`config.mk`:
```
export PLATFORM = asap7
export DESIGN_NAME = hdlc_protocol_monitor
export DESIGN_NICKNAME = d
export VERILOG_FILES = /design/src/rtl/hdlc_mon_pkg.sv /design/src/rtl/hdlc_mon_delay_check.sv /design/src/rtl/hdlc_protocol_monitor.sv
export SDC_FILE = /design/constraint.sdc
export NUM_CORES = 1
export LEC_CHECK = 0
export ABC_AREA = 0
export BUFFER_PORTS_ARGS = -buffer_cell BUFx2_ASAP7_75t_R
export CAP_MARGIN = 20
export CORE_MARGIN = 3
export CORE_UTILIZATION = 25
export CORNER = WC
export DETAILED_ROUTE_END_ITERATION = 8
export GPL_TIMING_DRIVEN = 0
export SYNTH_ARGS = -nofsm -noshare
export SYNTH_HDL_FRONTEND = slang
export SYNTH_SLANG_ARGS = --single-unit
```
`constraint.sdc`:
```
# times in ps, capacitances in fF
create_clock -name Clk -period 2270 [get_ports Clk]
set_input_delay 113.5 -clock Clk [delete_from_list [all_inputs] [get_ports Clk]]
set_output_delay 113.5 -clock Clk [all_outputs]
set_load 3 [all_outputs]
```
`src/rtl/hdlc_mon_pkg.sv`:
```
// Shared definitions for the HDLC protocol monitor: check indices, the flag
// pattern and the Tx-abort checker state encoding.
package hdlc_mon_pkg;

  localparam int unsigned NUM_CHECKS   = 4;
  localparam int unsigned CHK_FLAG     = 0;
  localparam int unsigned CHK_ABORTSIG = 1;
  localparam int unsigned CHK_TXABORT  = 2;
  localparam int unsigned CHK_OVERFLOW = 3;

  localparam logic [7:0] FLAG_PATTERN = 8'b0111_1110;

  typedef enum logic [1:0] {
    TXA_IDLE,
    TXA_EXP_ZERO,
    TXA_EXP_ONES
  } txa_state_t;

endpackage

```
`src/rtl/hdlc_mon_delay_check.sv`:
```
// Fixed-latency implication check: an antecedent at t resolves against the
// consequent at t+LATENCY; overlapping attempts each occupy one pipe bit.
module hdlc_mon_delay_check #(
  parameter int unsigned LATENCY = 1
) (
  input  logic i_clk,
  input  logic i_rst,
  input  logic i_start,
  input  logic i_cons,
  output logic o_pass,
  output logic o_fail
);

  logic [LATENCY-1:0] r_pipe;

  always_ff @(posedge i_clk or posedge i_rst) begin
    if (i_rst) begin
      r_pipe <= '0;
    end else begin
      r_pipe[0] <= i_start;
      for (int unsigned k = 1; k < LATENCY; k++) begin
        r_pipe[k] <= r_pipe[k-1];
      end
    end
  end

  assign o_pass = r_pipe[LATENCY-1] &  i_cons;
  assign o_fail = r_pipe[LATENCY-1] & ~i_cons;

endmodule

```
`src/rtl/hdlc_protocol_monitor.sv`:
```
// Synthesizable HDLC link monitor: flag-detect, abort-signal, Tx abort pattern
// and overflow checks with sticky/pulsed errors and saturating counters.
module hdlc_protocol_monitor
  import hdlc_mon_pkg::*;
#(
  parameter int unsigned FLAG_DET_LATENCY  = 2,
  parameter int unsigned ABORT_SIG_LATENCY = 1,
  parameter int unsigned ABORT_ONES        = 7,
  parameter int unsigned CNT_WIDTH         = 16
) (
  input  logic                 Clk,
  input  logic                 Rst,
  input  logic                 Enable,
  input  logic                 Clear,
  input  logic                 Rx,
  input  logic                 Tx,
  input  logic                 Rx_FlagDetect,
  input  logic                 Rx_ValidFrame,
  input  logic                 Rx_AbortDetect,
  input  logic                 Rx_AbortSignal,
  input  logic                 Rx_Overflow,
  input  logic                 Tx_AbortFrame,
  input  logic [1:0]           Cnt_Sel,
  output logic [3:0]           Err_Pulse,
  output logic [3:0]           Err_Sticky,
  output logic [CNT_WIDTH-1:0] ErrCnt,
  output logic [CNT_WIDTH-1:0] PassCnt,
  output logic [CNT_WIDTH-1:0] Sel_PassCnt,
  output logic [CNT_WIDTH-1:0] Sel_FailCnt
);

  localparam int unsigned ONES_W = (ABORT_ONES > 1) ? $clog2(ABORT_ONES + 1) : 1;
  localparam logic [ONES_W-1:0] ONES_LAST = ONES_W'(ABORT_ONES - 1);

  logic [NUM_CHECKS-1:0] w_pass, w_fail;
  logic [6:0]            r_rx_hist;
  logic [7:0]            w_rx_win;
  txa_state_t            r_txa_state;
  logic [ONES_W-1:0]     r_ones_cnt;
  logic                  r_prev_abort;
  logic                  w_tx_rise, w_tx_pass, w_tx_fail, w_ovf;
  logic [NUM_CHECKS-1:0] r_sticky;
  logic [CNT_WIDTH-1:0]  r_pass_cnt [NUM_CHECKS];
  logic [CNT_WIDTH-1:0]  r_fail_cnt [NUM_CHECKS];
  logic [CNT_WIDTH-1:0]  r_err_tot, r_pass_tot;

  // Window is the seven previous Rx bits plus the current one, oldest in the MSB.
  assign w_rx_win = {r_rx_hist, Rx};

  always_ff @(posedge Clk or posedge Rst) begin
    if (Rst) r_rx_hist <= '1;
    else     r_rx_hist <= w_rx_win[6:0];
  end

  hdlc_mon_delay_check #(.LATENCY(FLAG_DET_LATENCY)) u_flag_chk (
    .i_clk   (Clk),
    .i_rst   (Rst),
    .i_start (Enable && (w_rx_win == FLAG_PATTERN)),
    .i_cons  (Rx_FlagDetect),
    .o_pass  (w_pass[CHK_FLAG]),
    .o_fail  (w_fail[CHK_FLAG])
  );

  hdlc_mon_delay_check #(.LATENCY(ABORT_SIG_LATENCY)) u_abort_chk (
    .i_clk   (Clk),
    .i_rst   (Rst),
    .i_start (Enable && Rx_AbortDetect && Rx_ValidFrame),
    .i_cons  (Rx_AbortSignal),
    .o_pass  (w_pass[CHK_ABORTSIG]),
    .o_fail  (w_fail[CHK_ABORTSIG])
  );

  assign w_tx_rise = Enable & Tx_AbortFrame & ~r_prev_abort;

  // A fresh rising edge abandons the in-flight attempt without resolving it.
  always_comb begin
    w_tx_pass = 1'b0;
    w_tx_fail = 1'b0;
    if (!w_tx_rise) begin
      case (r_txa_state)
        TXA_EXP_ZERO: w_tx_fail = Tx;
        TXA_EXP_ONES: begin
          if (Tx) w_tx_pass = (r_ones_cnt == ONES_LAST);
          else    w_tx_fail = 1'b1;
        end
        default: ;
      endcase
    end
  end

  always_ff @(posedge Clk or posedge Rst) begin
    if (Rst) begin
      r_txa_state  <= TXA_IDLE;
      r_ones_cnt   <= '0;
      r_prev_abort <= 1'b1;
    end else begin
      r_prev_abort <= Tx_AbortFrame;
      if (w_tx_rise) begin
        r_txa_state <= TXA_EXP_ZERO;
      end else begin
        case (r_txa_state)
          TXA_EXP_ZERO: begin
            r_ones_cnt  <= '0;
            r_txa_state <= Tx ? TXA_IDLE : TXA_EXP_ONES;
          end
          TXA_EXP_ONES: begin
            if (!Tx || w_tx_pass) r_txa_state <= TXA_IDLE;
            else                  r_ones_cnt  <= r_ones_cnt + 1'b1;
          end
          default: r_txa_state <= TXA_IDLE;
        endcase
      end
    end
  end

  assign w_pass[CHK_TXABORT]  = w_tx_pass;
  assign w_fail[CHK_TXABORT]  = w_tx_fail;
  assign w_ovf                = Enable & Rx_Overflow;
  assign w_pass[CHK_OVERFLOW] = w_ovf &  Rx_ValidFrame;
  assign w_fail[CHK_OVERFLOW] = w_ovf & ~Rx_ValidFrame;

  function automatic logic [CNT_WIDTH-1:0] sat_add(input logic [CNT_WIDTH-1:0] a,
                                                   input logic [2:0]           b);
    logic [CNT_WIDTH:0] s;
    s = {1'b0, a} + (CNT_WIDTH + 1)'(b);
    return s[CNT_WIDTH] ? '1 : s[CNT_WIDTH-1:0];
  endfunction

  always_ff @(posedge Clk or posedge Rst) begin
    if (Rst) begin
      r_sticky   <= '0;
      r_err_tot  <= '0;
      r_pass_tot <= '0;
      for (int unsigned i = 0; i < NUM_CHECKS; i++) begin
        r_pass_cnt[i] <= '0;
        r_fail_cnt[i] <= '0;
      end
    end else if (Clear) begin
      r_sticky   <= '0;
      r_err_tot  <= '0;
      r_pass_tot <= '0;
      for (int unsigned i = 0; i < NUM_CHECKS; i++) begin
        r_pass_cnt[i] <= '0;
        r_fail_cnt[i] <= '0;
      end
    end else begin
      r_sticky   <= r_sticky | w_fail;
      r_err_tot  <= sat_add(r_err_tot,  3'($countones(w_fail)));
      r_pass_tot <= sat_add(r_pass_tot, 3'($countones(w_pass)));
      for (int unsigned i = 0; i < NUM_CHECKS; i++) begin
        r_pass_cnt[i] <= sat_add(r_pass_cnt[i], {2'b00, w_pass[i]});
        r_fail_cnt[i] <= sat_add(r_fail_cnt[i], {2'b00, w_fail[i]});
      end
    end
  end

  assign Err_Pulse   = w_fail;
  assign Err_Sticky  = r_sticky | w_fail;
  assign ErrCnt      = r_err_tot;
  assign PassCnt     = r_pass_tot;
  assign Sel_PassCnt = r_pass_cnt[Cnt_Sel];
  assign Sel_FailCnt = r_fail_cnt[Cnt_Sel];

endmodule

```
# After elaboration in Yosys (flattened, before gate mapping)
# Cells that the tools add are included.
[classes] n_eq_ne=6 n_lt_le_gt_ge=1 muxes=33 reduce_logical=7 bitwise=16 n_addsub=17
[ops] operator="16-bit two-way mux" n=16
[ops] operator="16-bit by 1-bit adder with 17-bit output" n=8
[ops] operator="64-bit two-way mux" n=2
[ops] operator="16-bit binary-select mux with 2-bit select" n=2
[ops] operator="16-bit by 3-bit adder with 17-bit output" n=2
[ops] operator="1-bit bitwise AND" n=9
[ops] operator="1-bit by 1-bit adder with 2-bit output" n=4
[ops] operator="8-bit by 7-bit equality test with 1-bit output, second input constant" n=1
[ops] operator="2-bit by 2-bit adder with 3-bit output" n=2
[ops] operator="2-bit two-way mux" n=3
[ops] operator="3-bit case mux with 2 select lines" n=1
[ops] operator="1-bit two-way mux" n=5
[ops] operator="1-bit inverter" n=5
[ops] operator="4-bit two-way mux" n=1
[ops] operator="4-bit bitwise OR" n=1
[ops] operator="2-bit case mux with 2 select lines" n=1
[ops] operator="3-bit by 1-bit adder with 3-bit output, second input constant" n=1
[ops] operator="3-bit equality test, second input constant" n=1
[ops] operator="3-bit >= comparator, second input constant" n=1
[ops] operator="1-bit logical AND" n=3
[ops] operator="3-bit two-way mux" n=1
[ops] operator="3-bit inequality test, second input constant" n=1
[ops] operator="2-bit inverter with 3-bit output" n=1
[ops] operator="3-bit AND reduction" n=1
[ops] operator="other kinds (7)" n=7
[word_totals] input_bits=14 out_inout_bits=72 ff_bits=180

# Depth between registers and ports, before layout
# Gate-level depths: netlist of the first run.
[logic_depth] ltp_word=9 depth_mapped=15 mapped_depth_nobuf=12

# Cells and area by module
# From an unflattened synthesis of the first run, not the netlist that was laid out.
[hier_totals] hier_cells=1176 hier_area_um2=163.004
[modules_own_cells] module="hdlc_protocol_monitor" instances=1 cells_each=1162 area_each_um2=161.065
[modules_own_cells] module="hdlc_mon_delay_check at u_flag_chk" instances=1 cells_each=8 area_each_um2=1.181
[modules_own_cells] module="hdlc_mon_delay_check at u_abort_chk" instances=1 cells_each=6 area_each_um2=0.758

# Worst setup path before layout of the first run
# OpenSTA, ideal clock, no wires.
[synth_path] path_kind="input-to-reg" from="in Enable" to="reg r_err_tot[0], in the netlist ErrCnt[0]" required_time_ps=2230.9 arrival_ps=715.7 stages=13 setup_ps=39.1 n_path_buf=3 slack_ps=1515.2 cell_sequence="NAND2x1 -> OR2x2 -> BUFx2 -> INVx1 -> FAx1 -> FAx1 -> INVx1 -> MAJx2 -> OR4x1 -> BUFx2 -> OR3x1 -> BUFx2 -> AOI21x1"
[synth_between] elab_cells_between_ends=10
[synth_lines] element="start, declared" line="hdlc_protocol_monitor.sv:13" text="input logic Enable,"
[synth_lines] element="1-bit bitwise AND" line="hdlc_protocol_monitor.sv:118" text="assign w_ovf = Enable & Rx_Overflow;"
[synth_lines] element="1-bit bitwise AND" line="hdlc_protocol_monitor.sv:120" text="assign w_fail[CHK_OVERFLOW] = w_ovf & ~Rx_ValidFrame;"
[synth_lines] element="via Err_Pulse[3]" line="hdlc_protocol_monitor.sv:24" text="output logic [3:0] Err_Pulse,"
[synth_lines] element="1-bit by 1-bit adder with 2-bit output (not written as such)" line="hdlc_protocol_monitor.sv:148" text="r_err_tot <= sat_add(r_err_tot, 3'($countones(w_fail)));"
[synth_lines] element="2-bit by 2-bit adder with 3-bit output (not written as such)" line="hdlc_protocol_monitor.sv:148"
[synth_lines] element="16-bit by 3-bit adder with 17-bit output" line="hdlc_protocol_monitor.sv:125" text="s = {1'b0, a} + (CNT_WIDTH + 1)'(b);"
[synth_lines] element="16-bit two-way mux" line="hdlc_protocol_monitor.sv:126" text="return s[CNT_WIDTH] ? '1 : s[CNT_WIDTH-1:0];"
[synth_lines] element="16-bit two-way mux" line="hdlc_protocol_monitor.sv:138" text="end else if (Clear) begin"
[synth_lines] element="end signal, assigned" line="hdlc_protocol_monitor.sv:148"
[synth_lines] element="end, declared" line="hdlc_protocol_monitor.sv:45" text="logic [CNT_WIDTH-1:0] r_err_tot, r_pass_tot;"
# The timed path passes the listed nets, and every way through them passes these cells.
# A chain may end at the register's enable or synchronous reset.

# Worst setup path in the final report of the first run
[layout_path] from="reg u_flag_chk.r_pipe[1]" to="reg r_pass_tot[10], in the netlist PassCnt[10]"
[layout_between] elab_chain_cells=6
[layout_rtl] element="start, declared" line="hdlc_mon_delay_check.sv:14" text="logic [LATENCY-1:0] r_pipe;"
[layout_rtl] element="start signal, assigned by index" line="hdlc_mon_delay_check.sv:22" text="r_pipe[k] <= r_pipe[k-1];"
[layout_rtl] element="1-bit bitwise AND" line="hdlc_mon_delay_check.sv:27" text="assign o_pass = r_pipe[LATENCY-1] & i_cons;"
[layout_rtl] element="1-bit by 1-bit adder with 2-bit output (not written as such)" line="hdlc_protocol_monitor.sv:149" text="r_pass_tot <= sat_add(r_pass_tot, 3'($countones(w_pass)));"
[layout_rtl] element="2-bit by 2-bit adder with 3-bit output (not written as such)" line="hdlc_protocol_monitor.sv:149"
[layout_rtl] element="16-bit by 3-bit adder with 17-bit output" line="hdlc_protocol_monitor.sv:125"
[layout_rtl] element="16-bit two-way mux" line="hdlc_protocol_monitor.sv:126"
[layout_rtl] element="16-bit two-way mux" line="hdlc_protocol_monitor.sv:138"
[layout_rtl] element="end signal, assigned" line="hdlc_protocol_monitor.sv:149"
[layout_rtl] element="end, declared" line="hdlc_protocol_monitor.sv:45"
# No other way between the ends.

==> results of run 1 <==
-- worst max path at each step --
stage	from	endpoint	cells past startpoint
2_1_floorplan	Rst	r_prev_abort$_DFF_PP1_	1
3_3_place_gp	Rst	r_rx_hist[5]$_DFF_PP1_	2
3_5_place_dp	Enable	PassCnt[1]$_DFF_PP0_	13
4_1_cts	u_flag_chk.r_pipe[1]$_DFF_PP0_	PassCnt[1]$_DFF_PP0_	13
5_1_grt	u_flag_chk.r_pipe[1]$_DFF_PP0_	PassCnt[10]$_DFF_PP0_	13
6_report	u_flag_chk.r_pipe[1]$_DFF_PP0_	PassCnt[10]$_DFF_PP0_	13
-- routing by layer --
metal	track usage	wire (µm)	vias to the layer above
M1	-	-	4168
M2	0.109	1550	6533
M3	0.0966	1930	532
M4	0.0189	331	82
M5	0.0129	130	0
M6	0	0	0
M7	0	0	-
-- critical path, cell delays in order, from the launching register on --
cell                     delay [ps]
DFFASRHQNx1_ASAP7_75t_R         127
INVx1_ASAP7_75t_R                37
NAND2x1_ASAP7_75t_R              41
INVx1_ASAP7_75t_R                29
FAx1_ASAP7_75t_R                119
FAx1_ASAP7_75t_R                 49
INVx1_ASAP7_75t_R                37
MAJx2_ASAP7_75t_R                53
OR2x2_ASAP7_75t_R                42
OR4x1_ASAP7_75t_R                59
BUFx2_ASAP7_75t_R                49
OR2x2_ASAP7_75t_R                46
BUFx2_ASAP7_75t_R                59
AOI21x1_ASAP7_75t_R              24
-- placed cells by master, fill, tap and decap left out, types with 3 or more instances in the layout --
cell type,n
OA21x2_ASAP7_75t_R,11
INVx8_ASAP7_75t_R,3
AOI21x1_ASAP7_75t_R,107
BUFx2_ASAP7_75t_R,156
AND3x1_ASAP7_75t_R,29
AOI211x1_ASAP7_75t_R,4
XNOR2x2_ASAP7_75t_R,82
XOR2x2_ASAP7_75t_R,3
AO21x1_ASAP7_75t_R,76
NAND2x1_ASAP7_75t_R,77
NOR2x1_ASAP7_75t_R,53
OR3x1_ASAP7_75t_R,86
TIEHIx1_ASAP7_75t_R,180
OR2x2_ASAP7_75t_R,36
DFFASRHQNx1_ASAP7_75t_R,180
OR4x1_ASAP7_75t_R,56
INVx1_ASAP7_75t_R,140
FAx1_ASAP7_75t_R,6
OR5x1_ASAP7_75t_R,9
OAI21x1_ASAP7_75t_R,43
OA211x2_ASAP7_75t_R,42
BUFx16f_ASAP7_75t_R,21
AND2x2_ASAP7_75t_R,7
BUFx3_ASAP7_75t_R,6
-- stage by stage --
step | hold slack (ps) | utilization | setup WS [ps]
after CTS | 4.01 | 0.303 | 1439
final | 8.85 | 0.303 | 1450
after detailed placement | 68.2 | 0.290 | 1394
after global placement | 69.0 | 0.287 | 642
after global routing | 1.19 | 0.303 | 1411
after floorplan | 67.2 | - | 1045
-- report_power, final --
group / internal, µW / switching [µW]
logic: 4.75 / 10.6
registers: 41.9 / 0.615
clock network: 46.5 / 34.7
total: 93.1 / 45.9
-- sequential cells by signal, indices dropped and copies added (netlist names) --
register,count
r_prev_abort,1
r_ones_cnt,3
u_flag_chk.r_pipe,2
r_rx_hist,7
r_txa_state,2
ErrCnt,16
r_fail_cnt,64
u_abort_chk.r_pipe,1
PassCnt,16
r_pass_cnt,64
r_sticky,4
-- cells by family (layout without fill, tap and decap cells) --
family / count (synthesis) / after routing / synth area share
simple gates: 355 / 355 / 0.203
compound gates: 285 / 285 / 0.196
buf+inv: 220 / 342 / 0.0765
flops: 180 / 180 / 0.429
xor+xnor: 85 / 85 / 0.0857
fa+ha+maj: 8 / 8 / 0.00935
other cells: 1 / 180 / 0.000275
-- repair_timing --
action,4_1_cts,5_1_grt
hold buffers,2,0
setup endpoints to repair,0,0
hold endpoints to repair,2,0
-- layout make-up --
type | count | area share
Multi-Input combinational cell | 733 | 0.415
Sequential cell | 180 | 0.361
Inverter | 141 | 0.0328
Buffer | 79 | 0.0317
Clock buffer | 20 | 0.0311
Timing Repair Buffer | 91 | 0.0426
Tap cell | 231 | 0.0356
Clock inverter | 11 | 0.00886
Tie cell | 180 | 0.0416
==> report_table.html, run 1 <==
<table>
<tr><th>Metric</th><th>Value</th></tr>
<tr><th colspan="2">STA</th></tr>
<tr><td>Clock skew after layout</td><td>14.2 ps</td></tr>
<tr><td>Rel. slew slack</td><td>0.619</td></tr>
<tr><td>Accumulated negative setup slack</td><td>0 ps</td></tr>
<tr><td>Max Clock Freq</td><td>1220 MHz</td></tr>
<tr><td>Actual transition at the worst max-transition pin</td><td>122 ps</td></tr>
<tr><td>Final number of hold-violating endpoints</td><td>0</td></tr>
<tr><td>Minimum clock period</td><td>820 ps</td></tr>
<tr><td>Max-slew violations</td><td>0</td></tr>
<tr><td>Final count of negative-setup-slack endpoints</td><td>0</td></tr>
<tr><td>Final period utilization</td><td>0.361</td></tr>
<tr><td>Unrepaired setup endpoints after global routing</td><td>false</td></tr>
<tr><th colspan="2">Cells and area</th></tr>
<tr><td>Net count, final</td><td>1443</td></tr>
<tr><td>Non-filler cells, final</td><td>1666</td></tr>
<tr><td>Storage element area</td><td>68.2 µm²</td></tr>
<tr><td>Fraction of final layout cells sized beyond drive strength 1</td><td>0.269</td></tr>
<tr><td>Area taken by multi-input logic gates</td><td>78.5 µm²</td></tr>
<tr><td>Area growth syn-to-layout</td><td>19.0%</td></tr>
<tr><td>Final instance area</td><td>189 µm²</td></tr>
<tr><td>Count of fill cells added during filler insertion</td><td>2823</td></tr>
<tr><td>Number of antenna repair diodes</td><td>0</td></tr>
<tr><th colspan="2">Logic synthesis</th></tr>
<tr><td>Most instantiated library cell after synthesis</td><td>DFFASRHQNx1_ASAP7_75t_R</td></tr>
<tr><td>Most used standard cells in the synthesized netlist</td><td>DFFASRHQNx1_ASAP7_75t_R, INVx1_ASAP7_75t_R, AOI21x1_ASAP7_75t_R</td></tr>
<tr><td>Sequential cell area fraction in the yosys report</td><td>0.429</td></tr>
<tr><td>Instance count of the mapped netlist</td><td>1134</td></tr>
<tr><td>Synth top area share</td><td>0.429</td></tr>
<tr><td>Mean instance size in the synthesized netlist</td><td>0.140 µm²</td></tr>
<tr><td>Number of warnings issued by yosys</td><td>1</td></tr>
<tr><td>Largest cells by area after synthesis</td><td>DFFASRHQNx1_ASAP7_75t_R, XNOR2x2_ASAP7_75t_R, AOI21x1_ASAP7_75t_R</td></tr>
<tr><td>Cell area after synthesis</td><td>159 µm²</td></tr>
<tr><td>Post-synth top flop</td><td>DFFASRHQNx1_ASAP7_75t_R</td></tr>
<tr><td>Async SR Flop Fraction</td><td>1.00</td></tr>
<tr><td>Number of different library cells in the post-synthesis netlist</td><td>28</td></tr>
<tr><td>Yosys reg bits</td><td>180</td></tr>
<tr><td>Area leader, netlist</td><td>DFFASRHQNx1_ASAP7_75t_R</td></tr>
<tr><th colspan="2">Clocking</th></tr>
<tr><td>Clock sink count</td><td>180</td></tr>
<tr><td>Clock-pin slew on the worst setup and hold paths</td><td>22 ps</td></tr>
<tr><td>Total clock buffers created by CTS</td><td>17</td></tr>
<tr><td>Skew-Pair Late Insertion Delay</td><td>123 ps</td></tr>
<tr><td>Clock root buffer master</td><td>BUFx8_ASAP7_75t_R</td></tr>
<tr><td>Clock tree from TritonCTS</td><td>done</td></tr>
<tr><td>Post-CTS repair timing setup buffer count</td><td>0</td></tr>
<tr><td>Post-CTS Resized</td><td>0</td></tr>
<tr><td>Number of levels the H-tree was split into</td><td>4</td></tr>
<tr><td>Clock tree buffer depth</td><td>2</td></tr>
<tr><th colspan="2">Global route</th></tr>
<tr><td>GRT Residual Overflow</td><td>0</td></tr>
<tr><td>Total routing usage reported by global routing</td><td>0.0488</td></tr>
<tr><td>Maximum number of pins on one net before global-route repair</td><td>37</td></tr>
<tr><td>Vias in the first global route</td><td>10123</td></tr>
<tr><td>Global-route wire length before repair</td><td>5880 µm</td></tr>
<tr><th colspan="2">Placed design</th></tr>
<tr><td>Placed wire-length estimate after detailed placement</td><td>3080 µm</td></tr>
<tr><td>Buffers on Ports</td><td>83</td></tr>
<tr><td>Placed inst area</td><td>182 µm²</td></tr>
<tr><td>Placed Cells incl. Taps</td><td>1633</td></tr>
<tr><td>Final Wtd Congestion</td><td>0.541</td></tr>
<tr><th colspan="2">Worst setup path</th></tr>
<tr><td>Register-to-Register Setup Slack</td><td>1450 ps</td></tr>
<tr><td>Worst reg2reg startpoint</td><td>u_flag_chk.r_pipe[1]$_DFF_PP0_</td></tr>
<tr><td>Arr. time, crit path</td><td>901 ps</td></tr>
<tr><td>Endpoint type of the worst setup path</td><td>register</td></tr>
<tr><td>Nature of the critical path startpoint</td><td>register</td></tr>
<tr><td>CP max FO</td><td>10</td></tr>
<tr><td>Classification of the worst setup path</td><td>reg2reg</td></tr>
<tr><td>Critical path required time</td><td>2351 ps</td></tr>
<tr><td>Count of cells along the worst register-to-register path</td><td>13</td></tr>
<tr><td>Capturing point of the worst reg2reg path</td><td>PassCnt[10]$_DFF_PP0_</td></tr>
<tr><th colspan="2">Die</th></tr>
<tr><td>Number of top-level pins</td><td>86</td></tr>
<tr><td>Effective utilization at floorplan</td><td>0.254</td></tr>
<tr><td>Chip Width</td><td>31.2 µm</td></tr>
<tr><td>Core box area</td><td>625 µm²</td></tr>
<tr><td>Die area</td><td>975 µm²</td></tr>
<tr><td>Core Rows</td><td>92</td></tr>
<tr><td>Height of the die</td><td>31.2 µm</td></tr>
<tr><th colspan="2">Pwr</th></tr>
<tr><td>Maximum ir drop on the vdd rail</td><td>0.000380 V</td></tr>
<tr><td>Leak</td><td>2.12 µW</td></tr>
<tr><td>Overall Power</td><td>141 µW</td></tr>
<tr><td>Power per Cell Area</td><td>746 nW/µm²</td></tr>
<tr><th colspan="2">Routing</th></tr>
<tr><td>DRT Pass-1 Iters</td><td>4</td></tr>
<tr><td>Vias per std cell</td><td>6.79</td></tr>
<tr><td>First DRT Iteration DRCs</td><td>251</td></tr>
<tr><td>Number of DRC violations after detailed routing</td><td>0</td></tr>
<tr><td>Final routed wirelength across all metal layers</td><td>3940 µm</td></tr>
<tr><td>Post-route antenna net violation count</td><td>0</td></tr>
<tr><td>Average routed wire per standard cell</td><td>2.36 µm</td></tr>
<tr><td>Total via count in the routed design</td><td>11315</td></tr>
<tr><th colspan="2">Hold path</th></tr>
<tr><td>Worst hold path type</td><td>in2async</td></tr>
<tr><th colspan="2">Run status</th></tr>
<tr><td>Run status</td><td>finished, final reports clean</td></tr>
<tr><th colspan="2">Flow run</th></tr>
<tr><td>Maximum Capacitance Violations</td><td>0</td></tr>
</table>
No activity file was read; power rests on OpenSTA's default activity.
==> run 2: changes to the inputs <==
==> constraint.sdc (replaced) <==
# times in ps, capacitances in fF
create_clock -name Clk -period 750 [get_ports Clk]
set_input_delay 37.5 -clock Clk [delete_from_list [all_inputs] [get_ports Clk]]
set_output_delay 37.5 -clock Clk [all_outputs]
set_load 3 [all_outputs]
==> run 2 against run 1 <==
Net effect: sequential cell count did not move; non-clock buffer count rose by 29; first-iteration DRC count fell by 0.80%; routed wire length rose by 3.1%; critical path depth rose by 2; sequential power rose to 3.0 times the previous value; clock skew rose by 0.80 ps; critical endpoint is now PassCnt[12]$_DFF_PP0_; total power rose to 3.1 times the previous value; clock power rose to 3.1 times the previous value; global-route usage rose by 0.13 points; cell count rose by 1.8%; sequential share of layout area fell by 0.80 points; largest power group unchanged.
==> report_table.html, run 2 (synthesis gave the netlist of run 1 again) <==
<table>
<tr><th>Metric</th><th>Value</th></tr>
<tr><th colspan="2">Run status</th></tr>
<tr><td>Run status</td><td>finished, final reports clean</td></tr>
<tr><th colspan="2">Global route</th></tr>
<tr><td>GRT Residual Overflow</td><td>0</td></tr>
<tr><td>Total routing usage reported by global routing</td><td>0.0501</td></tr>
<tr><td>Vias in the first global route</td><td>10373</td></tr>
<tr><td>Global-route M3 utilization</td><td>0.102</td></tr>
<tr><td>Global-route wire length before repair</td><td>6010 µm</td></tr>
<tr><td>Maximum number of pins on one net before global-route repair</td><td>51</td></tr>
<tr><td>GRT M2 Usage</td><td>0.110</td></tr>
<tr><td>M4 global-route usage</td><td>0.0161</td></tr>
<tr><td>Most heavily used metal layer in global routing</td><td>M2</td></tr>
<tr><th colspan="2">Pwr</th></tr>
<tr><td>Maximum ir drop on the vdd rail</td><td>0.00175 V</td></tr>
<tr><td>Power per Cell Area</td><td>2240 nW/µm²</td></tr>
<tr><td>Leak</td><td>2.17 µW</td></tr>
<tr><th colspan="2">Placed design</th></tr>
<tr><td>Placed Cells incl. Taps</td><td>1630</td></tr>
<tr><td>Pre-CTS worst setup slack</td><td>-73.4 ps</td></tr>
<tr><td>Placed wire-length estimate after detailed placement</td><td>3060 µm</td></tr>
<tr><td>Buffers on Ports</td><td>83</td></tr>
<tr><td>Final Wtd Congestion</td><td>0.556</td></tr>
<tr><th colspan="2">Hold path</th></tr>
<tr><td>Worst hold path type</td><td>in2reg</td></tr>
<tr><th colspan="2">STA</th></tr>
<tr><td>Actual transition at the worst max-transition pin</td><td>207 ps</td></tr>
<tr><td>Max Clock Freq</td><td>1350 MHz</td></tr>
<tr><td>Rel. slew slack</td><td>0.355</td></tr>
<tr><td>Unrepaired setup endpoints after global routing</td><td>false</td></tr>
<tr><td>Final count of negative-setup-slack endpoints</td><td>0</td></tr>
<tr><td>Clock skew after layout</td><td>15.0 ps</td></tr>
<tr><td>Final period utilization</td><td>0.989</td></tr>
<tr><td>Max-slew violations</td><td>0</td></tr>
<tr><td>Minimum clock period</td><td>742 ps</td></tr>
<tr><td>Post-layout worst setup margin</td><td>8.49 ps</td></tr>
<tr><td>Final number of hold-violating endpoints</td><td>0</td></tr>
<tr><th colspan="2">Cells and area</th></tr>
<tr><td>Net count, final</td><td>1472</td></tr>
<tr><td>Leading registers by flop count</td><td>r_fail_cnt x64, r_pass_cnt x64</td></tr>
<tr><td>Storage element area</td><td>68.2 µm²</td></tr>
<tr><td>Non-filler cells, final</td><td>1696</td></tr>
<tr><td>Fraction of final layout cells sized beyond drive strength 1</td><td>0.286</td></tr>
<tr><td>Area taken by multi-input logic gates</td><td>78.7 µm²</td></tr>
<tr><td>Commonest non-fill, non-tap cells in the layout</td><td>DFFASRHQNx1_ASAP7_75t_R, TIEHIx1_ASAP7_75t_R, BUFx2_ASAP7_75t_R</td></tr>
<tr><td>Number of antenna repair diodes</td><td>0</td></tr>
<tr><td>Count of fill cells added during filler insertion</td><td>2882</td></tr>
<tr><td>Area growth syn-to-layout</td><td>21.7%</td></tr>
<tr><th colspan="2">Worst setup path</th></tr>
<tr><td>Slowest cell on the critical path</td><td>DFFASRHQNx1_ASAP7_75t_R</td></tr>
<tr><td>Classification of the worst setup path</td><td>reg2reg</td></tr>
<tr><td>Cell class contributing the biggest share of worst-path delay</td><td>simple AND/OR/NAND/NOR gates</td></tr>
<tr><td>Delay of the slowest cell on the worst path</td><td>89 ps</td></tr>
<tr><td>CP max FO</td><td>6</td></tr>
<tr><td>Arr. time, crit path</td><td>822 ps</td></tr>
<tr><td>Endpoint type of the worst setup path</td><td>register</td></tr>
<tr><td>Buf/Inv on CP</td><td>5</td></tr>
<tr><td>Critical path required time</td><td>830 ps</td></tr>
<tr><td>Nature of the critical path startpoint</td><td>register</td></tr>
<tr><td>Cell chain of the critical path</td><td>AND3x2, BUFx3, OR4x1, BUFx6f, OR2x2, BUFx2, FAx1, INVx1, BUFx3, FAx1, NAND2x1, OR4x1, OR3x1, XNOR2x2, AOI21x1</td></tr>
<tr><th colspan="2">Clocking</th></tr>
<tr><td>Clock root buffer master</td><td>BUFx8_ASAP7_75t_R</td></tr>
<tr><td>Number of levels the H-tree was split into</td><td>4</td></tr>
<tr><td>Clock tree buffer depth</td><td>2</td></tr>
<tr><td>Clock tree from TritonCTS</td><td>done</td></tr>
<tr><td>Clock sink count</td><td>180</td></tr>
<tr><td>Skew-Pair Late Insertion Delay</td><td>124 ps</td></tr>
<tr><td>Clock-pin slew on the worst setup and hold paths</td><td>24 ps</td></tr>
<tr><td>Total clock buffers created by CTS</td><td>17</td></tr>
<tr><th colspan="2">Flow run</th></tr>
<tr><td>Maximum Capacitance Violations</td><td>0</td></tr>
<tr><th colspan="2">Die</th></tr>
<tr><td>Chip Width</td><td>31.2 µm</td></tr>
<tr><td>Core Rows</td><td>92</td></tr>
<tr><td>Die area</td><td>975 µm²</td></tr>
<tr><td>Height of the die</td><td>31.2 µm</td></tr>
<tr><td>Core box area</td><td>625 µm²</td></tr>
<tr><td>Number of top-level pins</td><td>86</td></tr>
<tr><td>Effective utilization at floorplan</td><td>0.254</td></tr>
<tr><th colspan="2">Routing</th></tr>
<tr><td>Post-route antenna net violation count</td><td>0</td></tr>
<tr><td>Total via count in the routed design</td><td>11616</td></tr>
<tr><td>Average routed wire per standard cell</td><td>2.39 µm</td></tr>
<tr><td>Vias per std cell</td><td>6.85</td></tr>
<tr><td>First DRT Iteration DRCs</td><td>249</td></tr>
<tr><td>Final routed wirelength across all metal layers</td><td>4060 µm</td></tr>
<tr><td>Number of DRC violations after detailed routing</td><td>0</td></tr>
<tr><td>DRT Pass-1 Iters</td><td>4</td></tr>
</table>
==> run 2: worst paths after layout <==
kind | from | end | slack, ps | cells after the start
max | r_prev_abort$_DFF_PP1_ | PassCnt[12]$_DFF_PP0_ | 8 | 15
max in group asynchronous | Rst | ErrCnt[1]$_DFF_PP0_ | 531 | 7
min reg2reg | u_flag_chk.r_pipe[0]$_DFF_PP0_ | u_flag_chk.r_pipe[1]$_DFF_PP0_ | 68 | 1
max reg2reg | r_prev_abort$_DFF_PP1_ | PassCnt[12]$_DFF_PP0_ | 8 | 15
min | Clear | r_pass_cnt[46]$_DFF_PP0_ | 15 | 4
min in group asynchronous | Rst | r_rx_hist[1]$_DFF_PP1_ | 18 | 5
==> run 2: power breakdown <==
group	switching (µW)	total [µW]	internal, µW
logic	32.6	49.2	14.9
registers	1.86	129	127
clock network	117	256	138
total	152	434	280
==> run 2: layout make-up <==
class                           count  area share
Timing Repair Buffer              121      0.0513
Tie cell                          180      0.0407
Buffer                             78      0.0319
Clock buffer                       18      0.0283
Inverter                          141      0.0323
Multi-Input combinational cell    733       0.406
Tap cell                          231      0.0348
Clock inverter                     14      0.0215
Sequential cell                   180       0.353
==> run 2: worst min-delay path: cells and delay by family <==
family	cells	cell delay (ps)
AO/OA/AOI/OAI	2	49
buffers and inverters	2	70
==> run 2: what timing repair did <==
action	CTS	global route
setup buffers	7	4
hold endpoints to repair	55	0
pin swaps	5	9
hold buffers	23	0
gates cloned	0	1
endpoints found under the setup margin	29	21
gates resized for setup	11	7
==> run 2: layer usage <==
metal	part of all wire	vias to the layer above	routed length, µm
M1	-	4227	-
M6	0	0	0
M3	0.50	575	2050
M5	0.035	0	142
M7	0	-	0
M2	0.38	6724	1560
M4	0.076	90	310
==> run 2: stage by stage <==
stage / cell area (µm²) / power (µW) / TNS (ps) / util / hold WS (ps)
floorplan: 167 / 166 / 0 / - / 18.6
global placement: 180 / 178 / -1644 / 0.287 / 46.4
detailed placement: 181 / 180 / -1107 / 0.289 / 46.4
CTS: 193 / 438 / 0 / 0.309 / 6.31
global route: 194 / 448 / 0 / 0.310 / 10.7
finish: 194 / 434 / 0 / 0.310 / 14.5
==> run 3: changes to the inputs <==
==> constraint.sdc (replaced) <==
# times in ps, capacitances in fF
create_clock -name Clk -period 832 [get_ports Clk]
set_input_delay 41.6 -clock Clk [delete_from_list [all_inputs] [get_ports Clk]]
set_output_delay 41.6 -clock Clk [all_outputs]
set_load 3 [all_outputs]
==> run 3 against run 2 <==
Net effect: design area shrank 0.60%; critical endpoint is now PassCnt[6]$_DFF_PP0_; sequential power fell by 10%; critical path depth unchanged; total power shrank 9.9%; sequential cell count unchanged; die area is the same; register-to-register slack improved by 23 ps; combinational power decreased by 10%; via count rose by 0.25%.
==> report_table.html, run 3 (synthesis gave the netlist of run 1 again) <==
<table>
<tr><th>Metric</th><th>Value</th></tr>
<tr><th colspan="2">Clocking</th></tr>
<tr><td>Skew-Pair Late Insertion Delay</td><td>124 ps</td></tr>
<tr><td>Total clock buffers created by CTS</td><td>17</td></tr>
<tr><td>Number of levels the H-tree was split into</td><td>4</td></tr>
<tr><td>Clock tree buffer depth</td><td>2</td></tr>
<tr><td>Clock tree from TritonCTS</td><td>done</td></tr>
<tr><td>Clock root buffer master</td><td>BUFx8_ASAP7_75t_R</td></tr>
<tr><td>Clock-pin slew on the worst setup and hold paths</td><td>24 ps</td></tr>
<tr><td>Post-CTS Resized</td><td>0</td></tr>
<tr><td>Clock sink count</td><td>180</td></tr>
<tr><th colspan="2">STA</th></tr>
<tr><td>Final number of hold-violating endpoints</td><td>0</td></tr>
<tr><td>Max-slew violations</td><td>0</td></tr>
<tr><td>Minimum clock period</td><td>801 ps</td></tr>
<tr><td>Final period utilization</td><td>0.962</td></tr>
<tr><td>Final count of negative-setup-slack endpoints</td><td>0</td></tr>
<tr><td>Final Hold Slack</td><td>17.9 ps</td></tr>
<tr><td>Actual transition at the worst max-transition pin</td><td>132 ps</td></tr>
<tr><td>Unrepaired setup endpoints after global routing</td><td>false</td></tr>
<tr><td>Clock skew after layout</td><td>14.6 ps</td></tr>
<tr><td>Post-layout worst setup margin</td><td>31.2 ps</td></tr>
<tr><td>Accumulated negative setup slack</td><td>0 ps</td></tr>
<tr><td>Rel. slew slack</td><td>0.588</td></tr>
<tr><td>Max Clock Freq</td><td>1250 MHz</td></tr>
<tr><th colspan="2">Routing</th></tr>
<tr><td>First DRT Iteration DRCs</td><td>255</td></tr>
<tr><td>Number of DRC violations after detailed routing</td><td>0</td></tr>
<tr><td>Average routed wire per standard cell</td><td>2.40 µm</td></tr>
<tr><td>Vias per std cell</td><td>6.90</td></tr>
<tr><td>Total via count in the routed design</td><td>11645</td></tr>
<tr><td>Post-route antenna net violation count</td><td>0</td></tr>
<tr><td>DRT Pass-1 Iters</td><td>4</td></tr>
<tr><td>Final routed wirelength across all metal layers</td><td>4050 µm</td></tr>
<tr><th colspan="2">Placed design</th></tr>
<tr><td>Placed wire-length estimate after detailed placement</td><td>3060 µm</td></tr>
<tr><td>Final Wtd Congestion</td><td>0.556</td></tr>
<tr><td>Pre-CTS worst setup slack</td><td>8.65 ps</td></tr>
<tr><td>Buffers on Ports</td><td>83</td></tr>
<tr><th colspan="2">Cells and area</th></tr>
<tr><td>Number of antenna repair diodes</td><td>0</td></tr>
<tr><td>Leading registers by flop count</td><td>r_fail_cnt x64, r_pass_cnt x64</td></tr>
<tr><td>Fraction of final layout cells sized beyond drive strength 1</td><td>0.280</td></tr>
<tr><td>Count of fill cells added during filler insertion</td><td>2888</td></tr>
<tr><td>Storage element area</td><td>68.2 µm²</td></tr>
<tr><td>Commonest non-fill, non-tap cells in the layout</td><td>DFFASRHQNx1_ASAP7_75t_R, TIEHIx1_ASAP7_75t_R, BUFx2_ASAP7_75t_R</td></tr>
<tr><td>Area growth syn-to-layout</td><td>21.0%</td></tr>
<tr><td>Net count, final</td><td>1463</td></tr>
<tr><td>Area taken by multi-input logic gates</td><td>78.5 µm²</td></tr>
<tr><th colspan="2">Die</th></tr>
<tr><td>Core box area</td><td>625 µm²</td></tr>
<tr><td>Die area</td><td>975 µm²</td></tr>
<tr><td>Height of the die</td><td>31.2 µm</td></tr>
<tr><td>Core Rows</td><td>92</td></tr>
<tr><td>Chip Width</td><td>31.2 µm</td></tr>
<tr><td>Number of top-level pins</td><td>86</td></tr>
<tr><td>Effective utilization at floorplan</td><td>0.254</td></tr>
<tr><th colspan="2">Worst setup path</th></tr>
<tr><td>Arr. time, crit path</td><td>880 ps</td></tr>
<tr><td>Critical path required time</td><td>911 ps</td></tr>
<tr><td>Endpoint type of the worst setup path</td><td>register</td></tr>
<tr><td>Nature of the critical path startpoint</td><td>register</td></tr>
<tr><td>Classification of the worst setup path</td><td>reg2reg</td></tr>
<tr><td>Register-to-Register Setup Slack</td><td>31 ps</td></tr>
<tr><td>CP max FO</td><td>10</td></tr>
<tr><th colspan="2">Global route</th></tr>
<tr><td>GRT Residual Overflow</td><td>0</td></tr>
<tr><td>Maximum number of pins on one net before global-route repair</td><td>51</td></tr>
<tr><td>Vias in the first global route</td><td>10349</td></tr>
<tr><td>Total routing usage reported by global routing</td><td>0.0499</td></tr>
<tr><td>Global-route wire length before repair</td><td>5990 µm</td></tr>
<tr><th colspan="2">Pwr</th></tr>
<tr><td>Maximum ir drop on the vdd rail</td><td>0.00158 V</td></tr>
<tr><td>Overall Power</td><td>391 µW</td></tr>
<tr><td>Leak</td><td>2.14 µW</td></tr>
<tr><td>Power per Cell Area</td><td>2030 nW/µm²</td></tr>
<tr><th colspan="2">Hold path</th></tr>
<tr><td>Worst hold path type</td><td>in2reg</td></tr>
<tr><th colspan="2">Flow run</th></tr>
<tr><td>Maximum Capacitance Violations</td><td>0</td></tr>
<tr><th colspan="2">Run status</th></tr>
<tr><td>Run status</td><td>finished, final reports clean</td></tr>
</table>
[run 3: metrics by stage]
| step | cells | instance area (µm²) | utilization |
|---|---|---|---|
| global route | 1687 | 192 | 0.308 |
| floorplan | 1313 | 167 | - |
| global placement | 1627 | 180 | 0.287 |
| CTS | 1687 | 192 | 0.308 |
| detailed placement | 1630 | 181 | 0.289 |
| finish | 1687 | 192 | 0.308 |
[run 3: worst max-delay path, cell delays in order, from the launching register on]
cell and delay (ps):
DFFASRHQNx1_ASAP7_75t_R 90, AND3x1_ASAP7_75t_R 41, BUFx3_ASAP7_75t_R 40, OR4x1_ASAP7_75t_R 60, BUFx3_ASAP7_75t_R 41, OR2x2_ASAP7_75t_R 39, BUFx2_ASAP7_75t_R 34, FAx1_ASAP7_75t_R 31
INVx1_ASAP7_75t_R 38, MAJx2_ASAP7_75t_R 53, OR2x2_ASAP7_75t_R 41, OR4x1_ASAP7_75t_R 60, BUFx2_ASAP7_75t_R 49, OR2x2_ASAP7_75t_R 46, BUFx2_ASAP7_75t_R 60, AOI21x1_ASAP7_75t_R 25
[run 3: where the power goes]
group / total (µW) / switching, µW / internal [µW]
Combinational: 44.3 / 29.3 / 13.3
Clock: 230 / 106 / 125
Sequential: 116 / 1.68 / 114
Total: 391 / 137 / 252
[run 3: cell type report]
cell class	instances	area share
Multi-Input combinational cell	733	0.408
Sequential cell	180	0.355
Timing Repair Buffer	111	0.0471
Tie cell	180	0.0409
Tap cell	231	0.0350
Inverter	141	0.0324
Buffer	79	0.0312
Clock buffer	18	0.0285
Clock inverter	14	0.0217
[run 3: path summary, 6_finish.rpt]
| kind | startpoint | endpoint | depth (start not counted) |
|---|---|---|---|
| max | r_prev_abort$_DFF_PP1_ | PassCnt[6]$_DFF_PP0_ | 15 |
| min | Tx | r_txa_state[1]$_DFFE_PP0P_ | 5 |
| max reg2reg | r_prev_abort$_DFF_PP1_ | PassCnt[6]$_DFF_PP0_ | 15 |
| min reg2reg | u_flag_chk.r_pipe[0]$_DFF_PP0_ | u_flag_chk.r_pipe[1]$_DFF_PP0_ | 1 |
| max in group asynchronous | Rst | ErrCnt[1]$_DFF_PP0_ | 7 |
| min in group asynchronous | Rst | r_pass_cnt[53]$_DFF_PP0_ | 5 |
[run 3: metal layers]
layer,share of wire,global-route usage,wire (µm)
M7,0,0,0
M6,0,0,0
M5,0.034,0.0144,136
M4,0.077,0.0161,312
M3,0.51,0.102,2050
M2,0.38,0.110,1550
[run 3: timing repair]
action	CTS	global route
hold endpoints to repair	53	0
setup buffers	2	0
setup endpoints to repair	10	0
hold buffers	23	0
